[src/rtl/airlock_sequencer_pkg.sv]
// rtl/airlock_sequencer_pkg.sv - state codes, pass direction and helpers for the airlock sequencer
package airlock_sequencer_pkg;

  typedef enum logic [2:0] {
    ST_IDLE     = 3'd0,
    ST_VENT     = 3'd1,
    ST_OPEN_OUT = 3'd2,
    ST_PRESS    = 3'd3,
    ST_OPEN_IN  = 3'd4,
    ST_DONE     = 3'd5,
    ST_FAULT    = 3'd6
  } state_t;

  localparam logic DIR_ARRIVE = 1'b0;
  localparam logic DIR_DEPART = 1'b1;

  function automatic logic is_pump(input state_t s);
    return (s == ST_VENT) || (s == ST_PRESS);
  endfunction

endpackage

[src/rtl/airlock_sequencer_tick_gen.sv]
// rtl/airlock_sequencer_tick_gen.sv - timing prescaler, one-cycle tick every TICK_DIV clocks
module tick_gen #(
  parameter int TICK_DIV = 50000000
) (
  input  logic clk,
  input  logic rst,
  input  logic clr,
  output logic tick
);

  localparam int CW = (TICK_DIV > 1) ? $clog2(TICK_DIV) : 1;
  localparam logic [CW-1:0] LAST = CW'(TICK_DIV - 1);

  logic [CW-1:0] cnt;

  always_ff @(posedge clk or posedge rst) begin
    if (rst) begin
      cnt <= '0;
    end else if (clr || cnt == LAST) begin
      cnt <= '0;
    end else begin
      cnt <= cnt + CW'(1);
    end
  end

  assign tick = (cnt == LAST);

endmodule

[src/rtl/airlock_sequencer.sv]
// rtl/airlock_sequencer.sv - airlock pass sequencer: door interlock, pump/vent countdown, latched fault
module airlock_sequencer
  import airlock_sequencer_pkg::*;
#(
  parameter int TICK_DIV     = 50000000,
  parameter int CNT_W        = 8,
  parameter int PRESS_TICKS  = 5,
  parameter int VENT_TICKS   = 8,
  parameter int CHAMBER_INIT = 0
) (
  input  logic             clk,
  input  logic             rst,
  input  logic             arrive_req,
  input  logic             depart_req,
  input  logic             outer_sw,
  input  logic             inner_sw,
  output logic             outer_en,
  output logic             inner_en,
  output logic             chamber_hi,
  output logic             wait_var,
  output logic             finished_var,
  output logic             fault,
  output logic [CNT_W-1:0] remaining,
  output logic [2:0]       state_o
);

  localparam logic [CNT_W-1:0] PRESS_CNT = CNT_W'(PRESS_TICKS);
  localparam logic [CNT_W-1:0] VENT_CNT  = CNT_W'(VENT_TICKS);
  localparam logic [CNT_W-1:0] ONE       = CNT_W'(1);
  localparam logic             INIT_HI   = (CHAMBER_INIT != 0);

  state_t           state, state_n;
  logic             dir, dir_n;
  logic             chamber_n;
  logic [CNT_W-1:0] rem_n;
  logic             seen_open, seen_n;
  logic             tick, clr, viol;

  // Enables are registered, so a sensor checked against them sees what the door was actually told.
  assign viol = (outer_sw & ~outer_en) | (inner_sw & ~inner_en);
  assign clr  = (state_n != state);

  tick_gen #(.TICK_DIV(TICK_DIV)) u_tick (
    .clk  (clk),
    .rst  (rst),
    .clr  (clr),
    .tick (tick)
  );

  always_comb begin
    state_n   = state;
    dir_n     = dir;
    chamber_n = chamber_hi;
    rem_n     = remaining;
    seen_n    = seen_open;
    if (viol || state == ST_FAULT) begin
      state_n = ST_FAULT;
      rem_n   = '0;
    end else begin
      case (state)
        ST_IDLE: begin
          rem_n  = '0;
          seen_n = 1'b0;
          if (arrive_req) begin
            dir_n   = DIR_ARRIVE;
            state_n = chamber_hi ? ST_VENT : ST_OPEN_OUT;
          end else if (depart_req) begin
            dir_n   = DIR_DEPART;
            state_n = chamber_hi ? ST_OPEN_IN : ST_PRESS;
          end
        end
        ST_VENT: begin
          if (tick) begin
            if (remaining == ONE) begin
              rem_n     = '0;
              chamber_n = 1'b0;
              state_n   = ST_OPEN_OUT;
            end else begin
              rem_n = remaining - ONE;
            end
          end
        end
        ST_PRESS: begin
          if (tick) begin
            if (remaining == ONE) begin
              rem_n     = '0;
              chamber_n = 1'b1;
              state_n   = ST_OPEN_IN;
            end else begin
              rem_n = remaining - ONE;
            end
          end
        end
        ST_OPEN_OUT: begin
          if (outer_sw) begin
            seen_n = 1'b1;
          end else if (seen_open) begin
            seen_n  = 1'b0;
            state_n = (dir == DIR_ARRIVE) ? ST_PRESS : ST_DONE;
          end
        end
        ST_OPEN_IN: begin
          if (inner_sw) begin
            seen_n = 1'b1;
          end else if (seen_open) begin
            seen_n  = 1'b0;
            state_n = (dir == DIR_ARRIVE) ? ST_DONE : ST_VENT;
          end
        end
        ST_DONE:  state_n = ST_IDLE;
        default:  state_n = ST_FAULT;
      endcase
      // Countdown is loaded on entry so the first value is visible for a whole tick period.
      if (state_n != state && state_n == ST_VENT)  rem_n = VENT_CNT;
      if (state_n != state && state_n == ST_PRESS) rem_n = PRESS_CNT;
    end
  end

  always_ff @(posedge clk or posedge rst) begin
    if (rst) begin
      state        <= ST_IDLE;
      dir          <= DIR_ARRIVE;
      chamber_hi   <= INIT_HI;
      remaining    <= '0;
      seen_open    <= 1'b0;
      outer_en     <= 1'b0;
      inner_en     <= 1'b0;
      wait_var     <= 1'b0;
      finished_var <= 1'b0;
      fault        <= 1'b0;
    end else begin
      state        <= state_n;
      dir          <= dir_n;
      chamber_hi   <= chamber_n;
      remaining    <= rem_n;
      seen_open    <= seen_n;
      outer_en     <= (state_n == ST_OPEN_OUT);
      inner_en     <= (state_n == ST_OPEN_IN);
      wait_var     <= is_pump(state_n);
      finished_var <= (state_n == ST_DONE);
      fault        <= (state_n == ST_FAULT);
    end
  end

  assign state_o = state;

endmodule

[config.mk]
export PLATFORM = ihp-sg13g2
export DESIGN_NAME = airlock_sequencer
export DESIGN_NICKNAME = d
export VERILOG_FILES = /design/src/rtl/airlock_sequencer_pkg.sv /design/src/rtl/airlock_sequencer_tick_gen.sv /design/src/rtl/airlock_sequencer.sv
export SDC_FILE = /design/constraint.sdc
export NUM_CORES = 1
export LEC_CHECK = 0
export ABC_AREA = 0
export ABC_CLOCK_PERIOD_IN_PS = 2470
export BUFFER_PORTS_ARGS = -buffer_cell sg13g2_buf_2
export CORE_UTILIZATION = 40
export DETAILED_ROUTE_END_ITERATION = 7
export PLACE_DENSITY_LB_ADDON = 0.12
export SLEW_MARGIN = 0
export SYNTH_ARGS = -nofsm -noshare
export SYNTH_HDL_FRONTEND = slang
export SYNTH_SLANG_ARGS = --single-unit
[constraint.sdc]
create_clock -name clk -period 2.47 [get_ports clk]
set_clock_uncertainty 0.15 [all_clocks]
set_input_delay 0.247 -clock clk [delete_from_list [all_inputs] [get_ports clk]]
set_output_delay 0.247 -clock clk [all_outputs]
set_load 0.01 [all_outputs]
# Word-level counts from Yosys, hierarchy flattened
# Index checks and enable logic that the tools add are counted.
[totals] in_bits=6 register_bits=45
[classes] n_bitwise=6 mux=34 n_addsub=2 reduce_logical=15 n_eq_ne=23
[ops] op="two-way mux 3 bit" n=15
[ops] op="two-way mux 8 bit" n=5
[ops] op="adder 26 x 1 -> 26 bit (second input constant)" n=1
[ops] op="== test 26 bit (second input constant)" n=1
[ops] op="two-way mux 26 bit" n=1
[ops] op="== test 3 bit (second input constant)" n=6
[ops] op="case mux 3 bit (6 select lines)" n=1
[ops] op="case mux 8 bit (2 select lines)" n=1
[ops] op="== test 3 x 2 -> 1 bit (second input constant)" n=5
[ops] op="== test 3 x 1 -> 1 bit (second input constant)" n=3
[ops] op="== test 8 x 1 -> 1 bit (second input constant)" n=1
[ops] op="two-way mux 1 bit" n=8
[ops] op="!= test 2 bit (second input constant)" n=4
[ops] op="subtractor 8 x 1 -> 8 bit (second input constant)" n=1
[ops] op="!= test 3 bit" n=2
[ops] op="AND reduction 6 bit" n=1
[ops] op="!= test 5 x 1 -> 1 bit (second input constant)" n=1
[ops] op="nonzero test 5 bit" n=1
[ops] op="AND reduction 2 bit" n=2
[ops] op="nonzero test 2 bit" n=2
[ops] op="logical NOT 3 bit" n=1
[ops] op="logical OR 1 bit" n=3
[ops] op="NOT 1 bit" n=3
[ops] op="case mux 1 bit (3 select lines)" n=1
[ops] op="8 further kinds" n=10

# Logic depth before layout (Yosys ltp)
# Gate-level depths: netlist of run 1.
[depth] word_depth=10 mapped_depth=10 ltp_nobuf=7

# Hierarchy
# A second synthesis of run 1 with hierarchy kept.
[unflattened] hier_cells=291 hier_area_um2=4766.2
[modules_own_cells] mod="tick_gen" instances=1 cells_per_inst=134 area_per_inst_um2=2411.3 seq_area_each_um2=1273.7
[modules_own_cells] mod="airlock_sequencer" instances=1 cells_per_inst=157 area_per_inst_um2=2354.9 seq_area_each_um2=930.8

# Worst setup path after synthesis of run 1
# Ideal clock, no wire load.
[synth_path] path_type="register to register" start="reg u_tick.cnt[0]" end="reg u_tick.cnt[17]" path_stages_with_launch=11 required_ns=2.202 slack_ns=0.664 arrival_ns=1.537 cell_sequence="dfrbpq_1 -> and4_1 -> buf_8 -> nand4_1 -> nor3_2 -> a21o_2 -> o21ai_1 -> a221oi_1 -> buf_4 -> buf_8 -> and3_1"
[synth_via] elab_chain_len=8 word_cells_on_any_way=10 cone_classes="add/sub: 1; eq/ne: 2; mux: 6; reduce/logical: 1"
[synth_lines] item="from (decl)" line="airlock_sequencer_tick_gen.sv:14" text="logic [CW-1:0] cnt;"
[synth_lines] item="from (signal assigned)" line="airlock_sequencer_tick_gen.sv:22" text="cnt <= cnt + CW'(1);"
[synth_lines] item="== test 26 bit" line="airlock_sequencer_tick_gen.sv:19, airlock_sequencer_tick_gen.sv:26"
[synth_lines] item="two-way mux 3 bit (on tied branches)" line="airlock_sequencer.sv:84, airlock_sequencer.sv:73"
[synth_lines] item="case mux 3 bit (6 select lines)" line="airlock_sequencer.sv:60" text="case (state)"
[synth_lines] item="two-way mux 3 bit (2 in a row)" line="airlock_sequencer.sv:56" text="if (viol || state == ST_FAULT) begin"
[synth_lines] item="!= test 3 bit" line="airlock_sequencer.sv:41" text="assign clr = (state_n != state);"
[synth_lines] item="logical OR 1 bit" line="airlock_sequencer_tick_gen.sv:19" text="end else if (clr || cnt == LAST) begin"
[synth_lines] item="two-way mux 26 bit *" line="airlock_sequencer_tick_gen.sv:19"
# Mark *: on every way between the ends. The rest lies on a longest branch, timed or not. The select of a mux whose other input is x is not followed.
# A chain may end at the register's enable or synchronous reset.

# Final worst setup path of run 1
[layout_path] start="reg u_tick.cnt[0]" end="reg u_tick.cnt[1]"
# The elaborated chain is that of the path after synthesis.

==> results.md, run 1 <==
- Wire length on Metal3: 4.04 mm
- Number of flip-flops under the largest register name: 26
- Slew Viols, Final: 0
- Core Box Area: 11500 um2
- WL Metal2: 4.07 mm
- CP required: 2.44 ns
- CTS tree: done
- Max-fanout violation count: 0
- IO buf count: 22
- GR Overflow Total: 0
- ANT cells: 0
- CP endpoint: u_tick.cnt[1]
- Post-Syn Area: 4800 um2
- RR Startpoint: u_tick.cnt[0]
- Max-cap violation count: 0
- Tap cells: 0
- # IOs: 23
- Mapped Avg Cell Area: 15.6 um2
- Detailed placement HPWL: 6.20 mm
- Fmax achieved: 0.464 GHz
- Status: finished clean
- P_leak: 413 nW
- Final setup TNS: 0 ns
- R2r setup slk: 0.32 ns
- Fin util: 0.447
- WP data arrival: between 2 and 2.5 ns
- Post-CTS setup repair buffer count: 0
- Rel. slew slack: 0.836
- Worst-path clk slew: 0.04 ns
- # setup viols final: 0
- CP Max Fanout: 8
- Worst-path cell chain: and4_1, nand4_1, nor3_2, buf_1, a21oi_1, nor3_1, a221oi_1, buf_2, buf_2, buf_1, and2_1
- DRC viols: 0
- Post-CTS sizing: 0
- CTS Sinks: 45
- Worst hold path class: primary input to flop
- Largest net degree at the start of global routing: 9
- Htree depth: 3
- Crit path time final: ~2.2 ns
- CP Buf/Inv Count: 4
- Placed inst area: around 5000 um2
- Worst-Skew Late Latency: 0.24 ns
- Drt first pass iters: 4
- CTS max path bufs: 2
- Metal4 routed WL: 43 um
- Routability cong.: 0.487
- P per Cell Area: ~250 nW/um2
- Worst Setup SP: u_tick.cnt[0]
- Via-to-Cell Ratio: 6.24
- Die X: about 140 um
- Die H: 145 um
- Layout cell share with drive strength beyond 1: 0.106
- CP max stage cell: and4_1
- Total power: 1.29 mW
- Unrepaired setup endpoints after global routing: no
- Synth top cells by count: 45 x dfrbpq_1, 28 x and2_1, 24 x nand2_1
- Reg2reg end: u_tick.cnt[1]
- Post-synth top area share: 0.459
- Crit share post-route: 0.872
- Warnings from Yosys: 1
- Nets: 354
- Post-Syn Instances: about 310
- Reg2Reg Depth: 11
- Die area: 20900 um2
- Most numerous cell in the Yosys netlist: dfrbpq_1
- CP top delay family: simple AND/OR/NAND/NOR gates
- Final WL: 8.15 mm
- Clk root buf: buf_4
- Setup Crit Path Kind: flop to flop
- Multi-input gate area: 2360 um2
- WP depth: 11
- Yosys cell types: 30
- Synth-to-Final Area Change: 7.36%
- Iter 0 DRT Violations: 87
- Routed via count: 2177
- First-pass GRT wire length: 13.8 mm
- Worst vdd ir: 2.91 mV
- Hold_ws: 0.0261 ns
- CP peak stage delay: 0.27 ns
- Register area: 2200 um2
- Biggest register: u_tick.cnt
- Vias in the first global route: 2320
- DR WL/cell: 23.4 um
- Least-Margin Pin Slew: between 0.4 and 0.5 ns
- Area contributors post-synth: dfrbpq_1 46%, and2_1 5.3%, xnor2_1 5.1%, o21ai_1 4.0%, and3_1 3.7%
- Initial antenna violation count: 0
- CP Capture Type: flop
- FILL cells: a little over 700
- GRT Total Usage: 0.0573
- Hold-fix buffers, CTS: 0
- Syn_nets: about 310
- Critical path startpoint category: flop
- Final instance area: just over 5000 um2
- Hold Fails Final Rpt: 0
- Antenna viol nets, final: 0
- Leading area contributor after synthesis: dfrbpq_1
- #FFs+latches synth: 45
- Initial core utilization: 0.417
- Sequential area share after synthesis: 0.459
- Primary FF master, synth: dfrbpq_1
- Row cnt: 28
- Number of buffers created by CTS: 9
cell type report:
type / instances / area share
repair buffers: 40 / 0.0651
clock buffers: 9 / 0.0253
inverters: 20 / 0.0211
flip-flops and latches: 45 / 0.427
multi-input cells: 232 / 0.458
clock inverters: 3 / 0.00317
logic make-up (layout without fill, tap and decap cells):
family / Yosys count / in the layout / synth area share
and+or+nand+nor: 153 / 153 / 0.300
DFF: 45 / 45 / 0.459
AOI/OAI and AO/OA: 54 / 54 / 0.116
xor gates and xnor gates: 25 / 25 / 0.0755
buffers and inverters: 30 / 72 / 0.0495
through the flow:
| stage | setup WS (ns) | instances |
|---|---|---|
| finish | 0.316 | 349 |
| global route | 0.0623 | 349 |
| CTS | 0.309 | 349 |
| detailed placement | 0.335 | 337 |
| global placement | 0.403 | 337 |
| floorplan | 0.664 | 307 |
layer usage:
metal | global-route usage | share of wire | up-vias
Metal4 | 0 | 0.0053 | 0
Metal1 | - | - | 1174
Metal5 | 0 | 0 | -
Metal2 | 0.134 | 0.50 | 987
Metal3 | 0.0989 | 0.50 | 16
cells in the final DEF (no fill, tap or decap), drive strengths merged, types with 17 or more instances in the layout:
master  Yosys  final
and2       28     28
buf        10     49
dfrbpq     45     45
inv        20     23
nand2      24     24
nor2       22     22
o21ai      21     21
xnor2      17     17
power by group:
part           switching [mW]  internal [mW]
logic                  0.0135        0.00516
registers                   0          0.968
clock network           0.161          0.137
total                   0.174           1.11
worst min-delay path by stage:
stage	from	endpoint	slack [ns]	cells past startpoint
2_1_floorplan	dir	dir	0.12	2
3_3_place_gp	dir	dir	0.14	2
3_5_place_dp	dir	dir	0.14	2
4_1_cts	arrive_req	dir	0.01	2
5_1_grt	arrive_req	dir	0.009	2
6_report	arrive_req	dir	0.03	2
No activity file was read; power rests on OpenSTA's default activity.
==> run 2: changes to the inputs <==
--- a/config.mk
+++ b/config.mk
@@ -14,4 +14,5 @@
 export SLEW_MARGIN = 0
 export SYNTH_ARGS = -nofsm -noshare
 export SYNTH_HDL_FRONTEND = slang
+export SYNTH_HIERARCHICAL = 1
 export SYNTH_SLANG_ARGS = --single-unit
==> run 2 against run 1 <==
Effect of this change:
- largest power group unchanged
- synthesized area shrank 0.79%
- via count shrank 3.4%
- die area shrank 0.60%
==> results.md, run 2 <==
- CP Capture Type: flop
- Worst-path cell chain: nor3_1, and4_1, nand4_1, nor2_2, nand2b_1, nor4_2, buf_2, nand3_1, and4_1, nand2_1, a22oi_1, nand3_1, inv_1, o21ai_1, buf_4, buf_2, nor2_1
- Die X: 144 um
- CP max stage cell: dfrbpq_1
- Most common cell after layout, fill and taps aside: dfrbpq_1
- Final instance area: 5140 um2
- Via-to-Cell Ratio: 6.15
- Worst hold path class: primary input to flop
- Tap cells: 0
- Mapped Avg Cell Area: 16.4 um2
- Sequential area share after synthesis: 0.463
- Leading area contributor after synthesis: dfrbpq_1
- WL Metal2: 4.58 mm
- Setup Crit Path Kind: flop to flop
- Main combinational cell family by area after synthesis: simple AND/OR/NAND/NOR gates
- Nets: roughly 350
- CP top delay family: simple AND/OR/NAND/NOR gates
- Max-cap violation count: 0
- Post-synth top area share: 0.463
- Routed via count: approximately 2.1k
- Initial antenna violation count: 0
- CP Buf/Inv Count: 4
- Largest net degree at the start of global routing: 9
- Drt first pass iters: 4
- Routability cong.: 0.457
- FILL cells: 723
- CTS Sinks: 45
- Clk root buf: buf_4
- XOR/XNOR share of the synthesized area: 0.0700
- DP Worst Slack: 0.0274 ns
- Area contributors post-synth: dfrbpq_1 46%, xor2_1 4.6%, nor2_1 4.4%, nand3_1 2.9%, a21o_1 2.7%
- #FFs+latches synth: 45
- Vias in the first global route: 2181
- Synth-to-Final Area Change: 7.92%
- CTS max path bufs: 2
- Crit path time final: 2.27 ns
- Post-synthesis compound-gate area fraction: 0.104
- Syn_nets: 297
- Commonest cells after routing, fill and taps aside: 45 x dfrbpq_1, 28 x nor2_1, 26 x buf_2, 23 x buf_1, 19 x inv_1
- Max-fanout violation count: 0
- Worst vdd ir: approximately 3.8 mV
- Die area: 20800 um2
- Initial core utilization: 0.415
- # IOs: 23
- Detailed placement HPWL: 6.02 mm
- Biggest register: u_tick/cnt
- Slew Viols, Final: 0
- P_leak: roughly 410 nW
- P per Cell Area: 316 nW/um2
- Worst-Skew Late Latency: 0.23 ns
- Rel. slew slack: 0.900
- Iter 0 DRT Violations: 135
- GRT Total Usage: 0.0543
- Warnings from Yosys: 4
- Status: finished clean
- Wire length on Metal3: roughly 3.2 mm
- Crit share post-route: 0.917
- CP required: ~2.4 ns
- Antenna viol nets, final: 0
- Htree depth: 3
- Multiplexer share of the synthesized area: 0.0114
- Yosys cell types: 35
- IO buf count: 22
- # setup viols final: 0
- Total power: 1.63 mW
- Fmax achieved: 0.441 GHz
- Hold_ws: ~0.017 ns
- Hold Fails Final Rpt: 0
- Core Box Area: around 11000 um2
- Row cnt: 28
- CTS tree: done
- Final WL: slightly below 8 mm
- CP Max Fanout: 6
- Worst-path clk slew: 0.05 ns
- Worst setup slack after layout: 0.204 ns
- Critical path startpoint category: flop
- Synth top cells by count: 45 x dfrbpq_1, 29 x nor2_1, 17 x nand2_1
- Placed inst area: 4940 um2
- Post-Syn Area: 4770 um2
- Primary FF master, synth: dfrbpq_1
- WP data arrival: 2.23 ns
- Die H: 144 um
- Layout cell share with drive strength beyond 1: 0.173
- GR Overflow Total: 0
- Least-Margin Pin Slew: 0.250 ns
- Hold-fix buffers, CTS: 0
- Number of flip-flops under the largest register name: 26
- Post-Syn Instances: 291
- Simple-Gate Fraction of Synth Area: 0.292
- CP peak stage delay: around 0.22 ns
- ANT cells: 0
- Metal4 routed WL: about 130 um
- DR WL/cell: 23.2 um
- DRC viols: 0
- Number of buffers created by CTS: 9
- Most numerous cell in the Yosys netlist: dfrbpq_1
- First-pass GRT wire length: 13.2 mm
-- run 2: cell types whose count changed after synthesis, sizes merged, moves of 4 or more --
| cell | delta |
|---|---|
| nand2 | -7 |
| nand4 | +6 |
| xor2 | +7 |
| o21ai | -7 |
| nand2b | +7 |
| nor2 | +18 |
| and2 | -21 |
| xnor2 | -9 |
| and3 | -13 |
| or2 | +4 |
-- run 2: power by group --
group	switching, mW	internal (mW)
Clock	0.162	0.138
Combinational	0.0897	0.0785
Sequential	0.0571	1.10
Total	0.309	1.32
-- run 2: cell type report --
cell class	count	area [um2]	area share
flip-flops and latches	45	2200	0.429
repair buffers	50	417	0.0811
clock buffers	9	131	0.0254
inverters	17	94.3	0.0183
clock inverters	3	16.3	0.00317
multi-input cells	218	2280	0.443
-- run 2: metrics by stage --
| step | utilization | std cells | TNS [ns] |
|---|---|---|---|
| CTS | 0.443 | 336 | 0 |
| detailed placement | 0.430 | 324 | 0 |
| floorplan | - | 291 | 0 |
| global route | 0.448 | 342 | -0.0625 |
| finish | 0.448 | 342 | 0 |
| global placement | 0.430 | 324 | 0 |
-- run 2: logic make-up (layout without fill, tap and decap cells) --
logic type	Yosys count	in the layout
buffers and inverters	28	79
xor gates and xnor gates	23	23
and+or+nand+nor	145	145
muxes	3	3
AOI/OAI and AO/OA	47	47
DFF	45	45
-- run 2: repair_timing --
action,4_1_cts,5_1_grt
endpoints found under the setup margin,0,22
resized for setup,0,3
setup buffers,0,6
hold endpoints to repair,0,0
-- run 2: final timing paths --
| check | startpoint | end | slack [ns] | depth (start not counted) |
|---|---|---|---|---|
| max in group asynchronous | rst | u_tick/cnt[17] | 1.62 | 3 |
| worst max-delay path | u_tick/cnt[9] | u_tick/cnt[25] | 0.20 | 17 |
| min in group asynchronous | rst | chamber_hi | 0.15 | 2 |
| worst min-delay path | arrive_req | dir | 0.02 | 2 |
| worst max register to register | u_tick/cnt[9] | u_tick/cnt[25] | 0.20 | 17 |
| worst min register to register | dir | dir | 0.15 | 2 |
-- run 2: per-layer routing --
layer | share of wire | GRT usage | vias up
Metal3 | 0.41 | 0.0807 | 30
Metal5 | 0 | 0 | -
Metal4 | 0.017 | 0 | 0
Metal1 | - | - | 1143
Metal2 | 0.58 | 0.145 | 929
==> run 3: changes to the inputs <==
--- a/config.mk
+++ b/config.mk
@@ -6,11 +6,12 @@
 export NUM_CORES = 1
 export LEC_CHECK = 0
 export ABC_AREA = 0
-export ABC_CLOCK_PERIOD_IN_PS = 2470
+export ABC_CLOCK_PERIOD_IN_PS = 1800
 export BUFFER_PORTS_ARGS = -buffer_cell sg13g2_buf_2
 export CORE_UTILIZATION = 40
 export DETAILED_ROUTE_END_ITERATION = 7
 export PLACE_DENSITY_LB_ADDON = 0.12
+export REMOVE_ABC_BUFFERS = 1
 export SLEW_MARGIN = 0
 export SYNTH_ARGS = -nofsm -noshare
 export SYNTH_HDL_FRONTEND = slang
==> constraint.sdc (replaced) <==
create_clock -name clk -period 1.8 [get_ports clk]
set_clock_uncertainty 0.15 [all_clocks]
set_input_delay 0.18 -clock clk [delete_from_list [all_inputs] [get_ports clk]]
set_output_delay 0.18 -clock clk [all_outputs]
set_load 0.01 [all_outputs]
==> run 3 against run 2 <==
Effect of this change:
- via count up 10%
- critical path depth down 3
- first-iteration DRC count up 4.4%
- setup slack worse by 0.44 ns
- the run now ends with negative setup slack unresolved
- largest cell class unchanged
==> results.md, run 3 (synthesis results as in run 2) <==
- Status: finished with violations
- Failing checks: negative setup slack
- Number of flip-flops under the largest register name: 26
- Drt first pass iters: 4
- Largest net degree at the start of global routing: 9
- CP Max Fanout: 5
- Biggest register: u_tick/cnt
- Worst-path clk slew: 0.05 ns
- Worst setup slack after layout: -0.240 ns
- CTS Sinks: 45
- Via-to-Cell Ratio: 5.75
- Finished Layout Cells: between 400 and 500
- Commonest cells after routing, fill and taps aside: 76 x buf_1, 44 x dfrbpq_1, 28 x buf_2, 23 x nor2_1, 19 x inv_1
- Unrepaired setup endpoints after global routing: yes
- Worst hold path class: primary input to flop
- Most frequent CP cell: nor4_2
- ANT cells: 0
- Rel. slew slack: 0.890
- Worst-path cell chain: nor4_2, and4_1, nand4_1, nor2_2, nand2b_1, nor4_2, a21o_1, and2_1, nand2_2, a22oi_1, nand3_1, buf_1, buf_8, nor3_1
- WP data arrival: 1.98 ns
- Crit path time final: 2.04 ns
- CTS max path bufs: 2
- Placed cell count: 374
- DR WL/cell: 22.0 um
- Setup Crit Path Kind: flop to flop
- Total power: 2.30 mW
- Max-fanout violation count: 0
- Die H: 144 um
- Critical path startpoint category: flop
- # setup viols final: 40
- Final instance area: 5700 um2
- Die X: ~140 um
- Routability cong.: 0.473
- GRT Total Usage: 0.0582
- Most common cell after layout, fill and taps aside: buf_1
- Layout cell share with drive strength beyond 1: 0.199
- Final WL: 8.83 mm
- Metal4 routed WL: between 200 and 250 um
- CP Capture Type: flop
- Nets: 407
- Wire length on Metal3: 3.57 mm
- Clk root buf: buf_4
- Slew Viols, Final: 0
- DRC viols: 0
- CTS tree: done
- CP peak stage delay: 0.19 ns
- P per Cell Area: between 400 and 500 nW/um2
- Number of buffers created by CTS: 9
- GR Overflow Total: 0
- Iter 0 DRT Violations: 141
- Core Box Area: 11500 um2
- Routed via count: 2313
- Worst-Skew Late Latency: 0.23 ns
- Vias in the first global route: 2358
- Worst vdd ir: just over 4 mV
- Max-cap violation count: 0
- Least-Margin Pin Slew: ~0.28 ns
- Fmax achieved: 0.490 GHz
- Initial antenna violation count: 0
- IO buf count: 22
- Synth-to-Final Area Change: 19.7%
- R2r setup slk: -0.24 ns
- Row cnt: 28
- Initial core utilization: 0.415
- Htree depth: 3
- Antenna viol nets, final: 0
- # IOs: 23
- Die area: between 20000 and 25000 um2
- Tap cells: 0
- Hold Fails Final Rpt: 0
- CP max stage cell: dfrbpq_2
- WL Metal2: 5.06 mm
- Crit share post-route: 1.13
- First-pass GRT wire length: 14.2 mm
- Detailed placement HPWL: roughly 6.6 mm
- CP required: 1.74 ns
- Placed inst area: 5320 um2
- P_leak: between 300 and 400 nW
[run 3: cell count changes in the layout (fill, tap and decap cells not counted), moves of 3 or more]
cell,change
nor2_2,+5
nor3_1,-3
nor3_2,+3
nor2_1,-5
buf_1,+53
[run 3: critical path, delay by kind of cell (launching register included)]
family          cells  cell delay [ns]
compound gates      2             0.25
simple gates       10             1.12
buf+inv             2             0.21
flops               1             0.19
[run 3: metrics by stage]
step                      worst slack, ns  hold WS [ns]   util  setup TNS (ns)
final                              -0.240        0.0515  0.497           -7.78
after global routing               -0.437        0.0352  0.497          -14.96
after CTS                          -0.263        0.0377  0.495           -8.56
after detailed placement           -0.433         0.137  0.463          -12.99
after global placement             -0.366         0.134  0.463          -11.56
after floorplan                    -0.920         0.102      -          -21.83
[run 3: cell type report]
cell class / instances / area (um2)
Fill cell: 693 / 5780
Multi-Input combinational cell: 218 / 2350
Sequential cell: 45 / 2210
Timing Repair Buffer: 110 / 905
Clock buffer: 9 / 131
Inverter: 17 / 94.3
Clock inverter: 3 / 16.3
[run 3: path summary, 6_finish.rpt]
path	startpoint	to	cells after the start
hold reg to reg	seen_open	seen_open	2
hold / removal	outer_sw	seen_open	3
max in group asynchronous	rst	remaining[5]	3
setup / recovery	u_tick/cnt[18]	u_tick/cnt[13]	14
setup reg to reg	u_tick/cnt[18]	u_tick/cnt[13]	14
min in group asynchronous	rst	remaining[3]	2
[run 3: layer usage]
| metal | up-vias | track usage | part of all wire |
|---|---|---|---|
| Metal1 | 1256 | - | - |
| Metal2 | 1007 | 0.157 | 0.57 |
| Metal3 | 50 | 0.0851 | 0.40 |
| Metal4 | 0 | 0 | 0.023 |
| Metal5 | - | 0 | 0 |
[run 3: power breakdown]
part | internal (mW) | switching, mW
logic | 0.155 | 0.180
clock network | 0.189 | 0.220
registers | 1.51 | 0.0421
[run 3: repair_timing]
item,CTS,global route
resized for setup,21,4
endpoints found under the hold margin,1,0
setup buffers,70,4
pin swaps,27,10
setup endpoints to repair,40,41
hold buffers,2,0
cloned,0,0
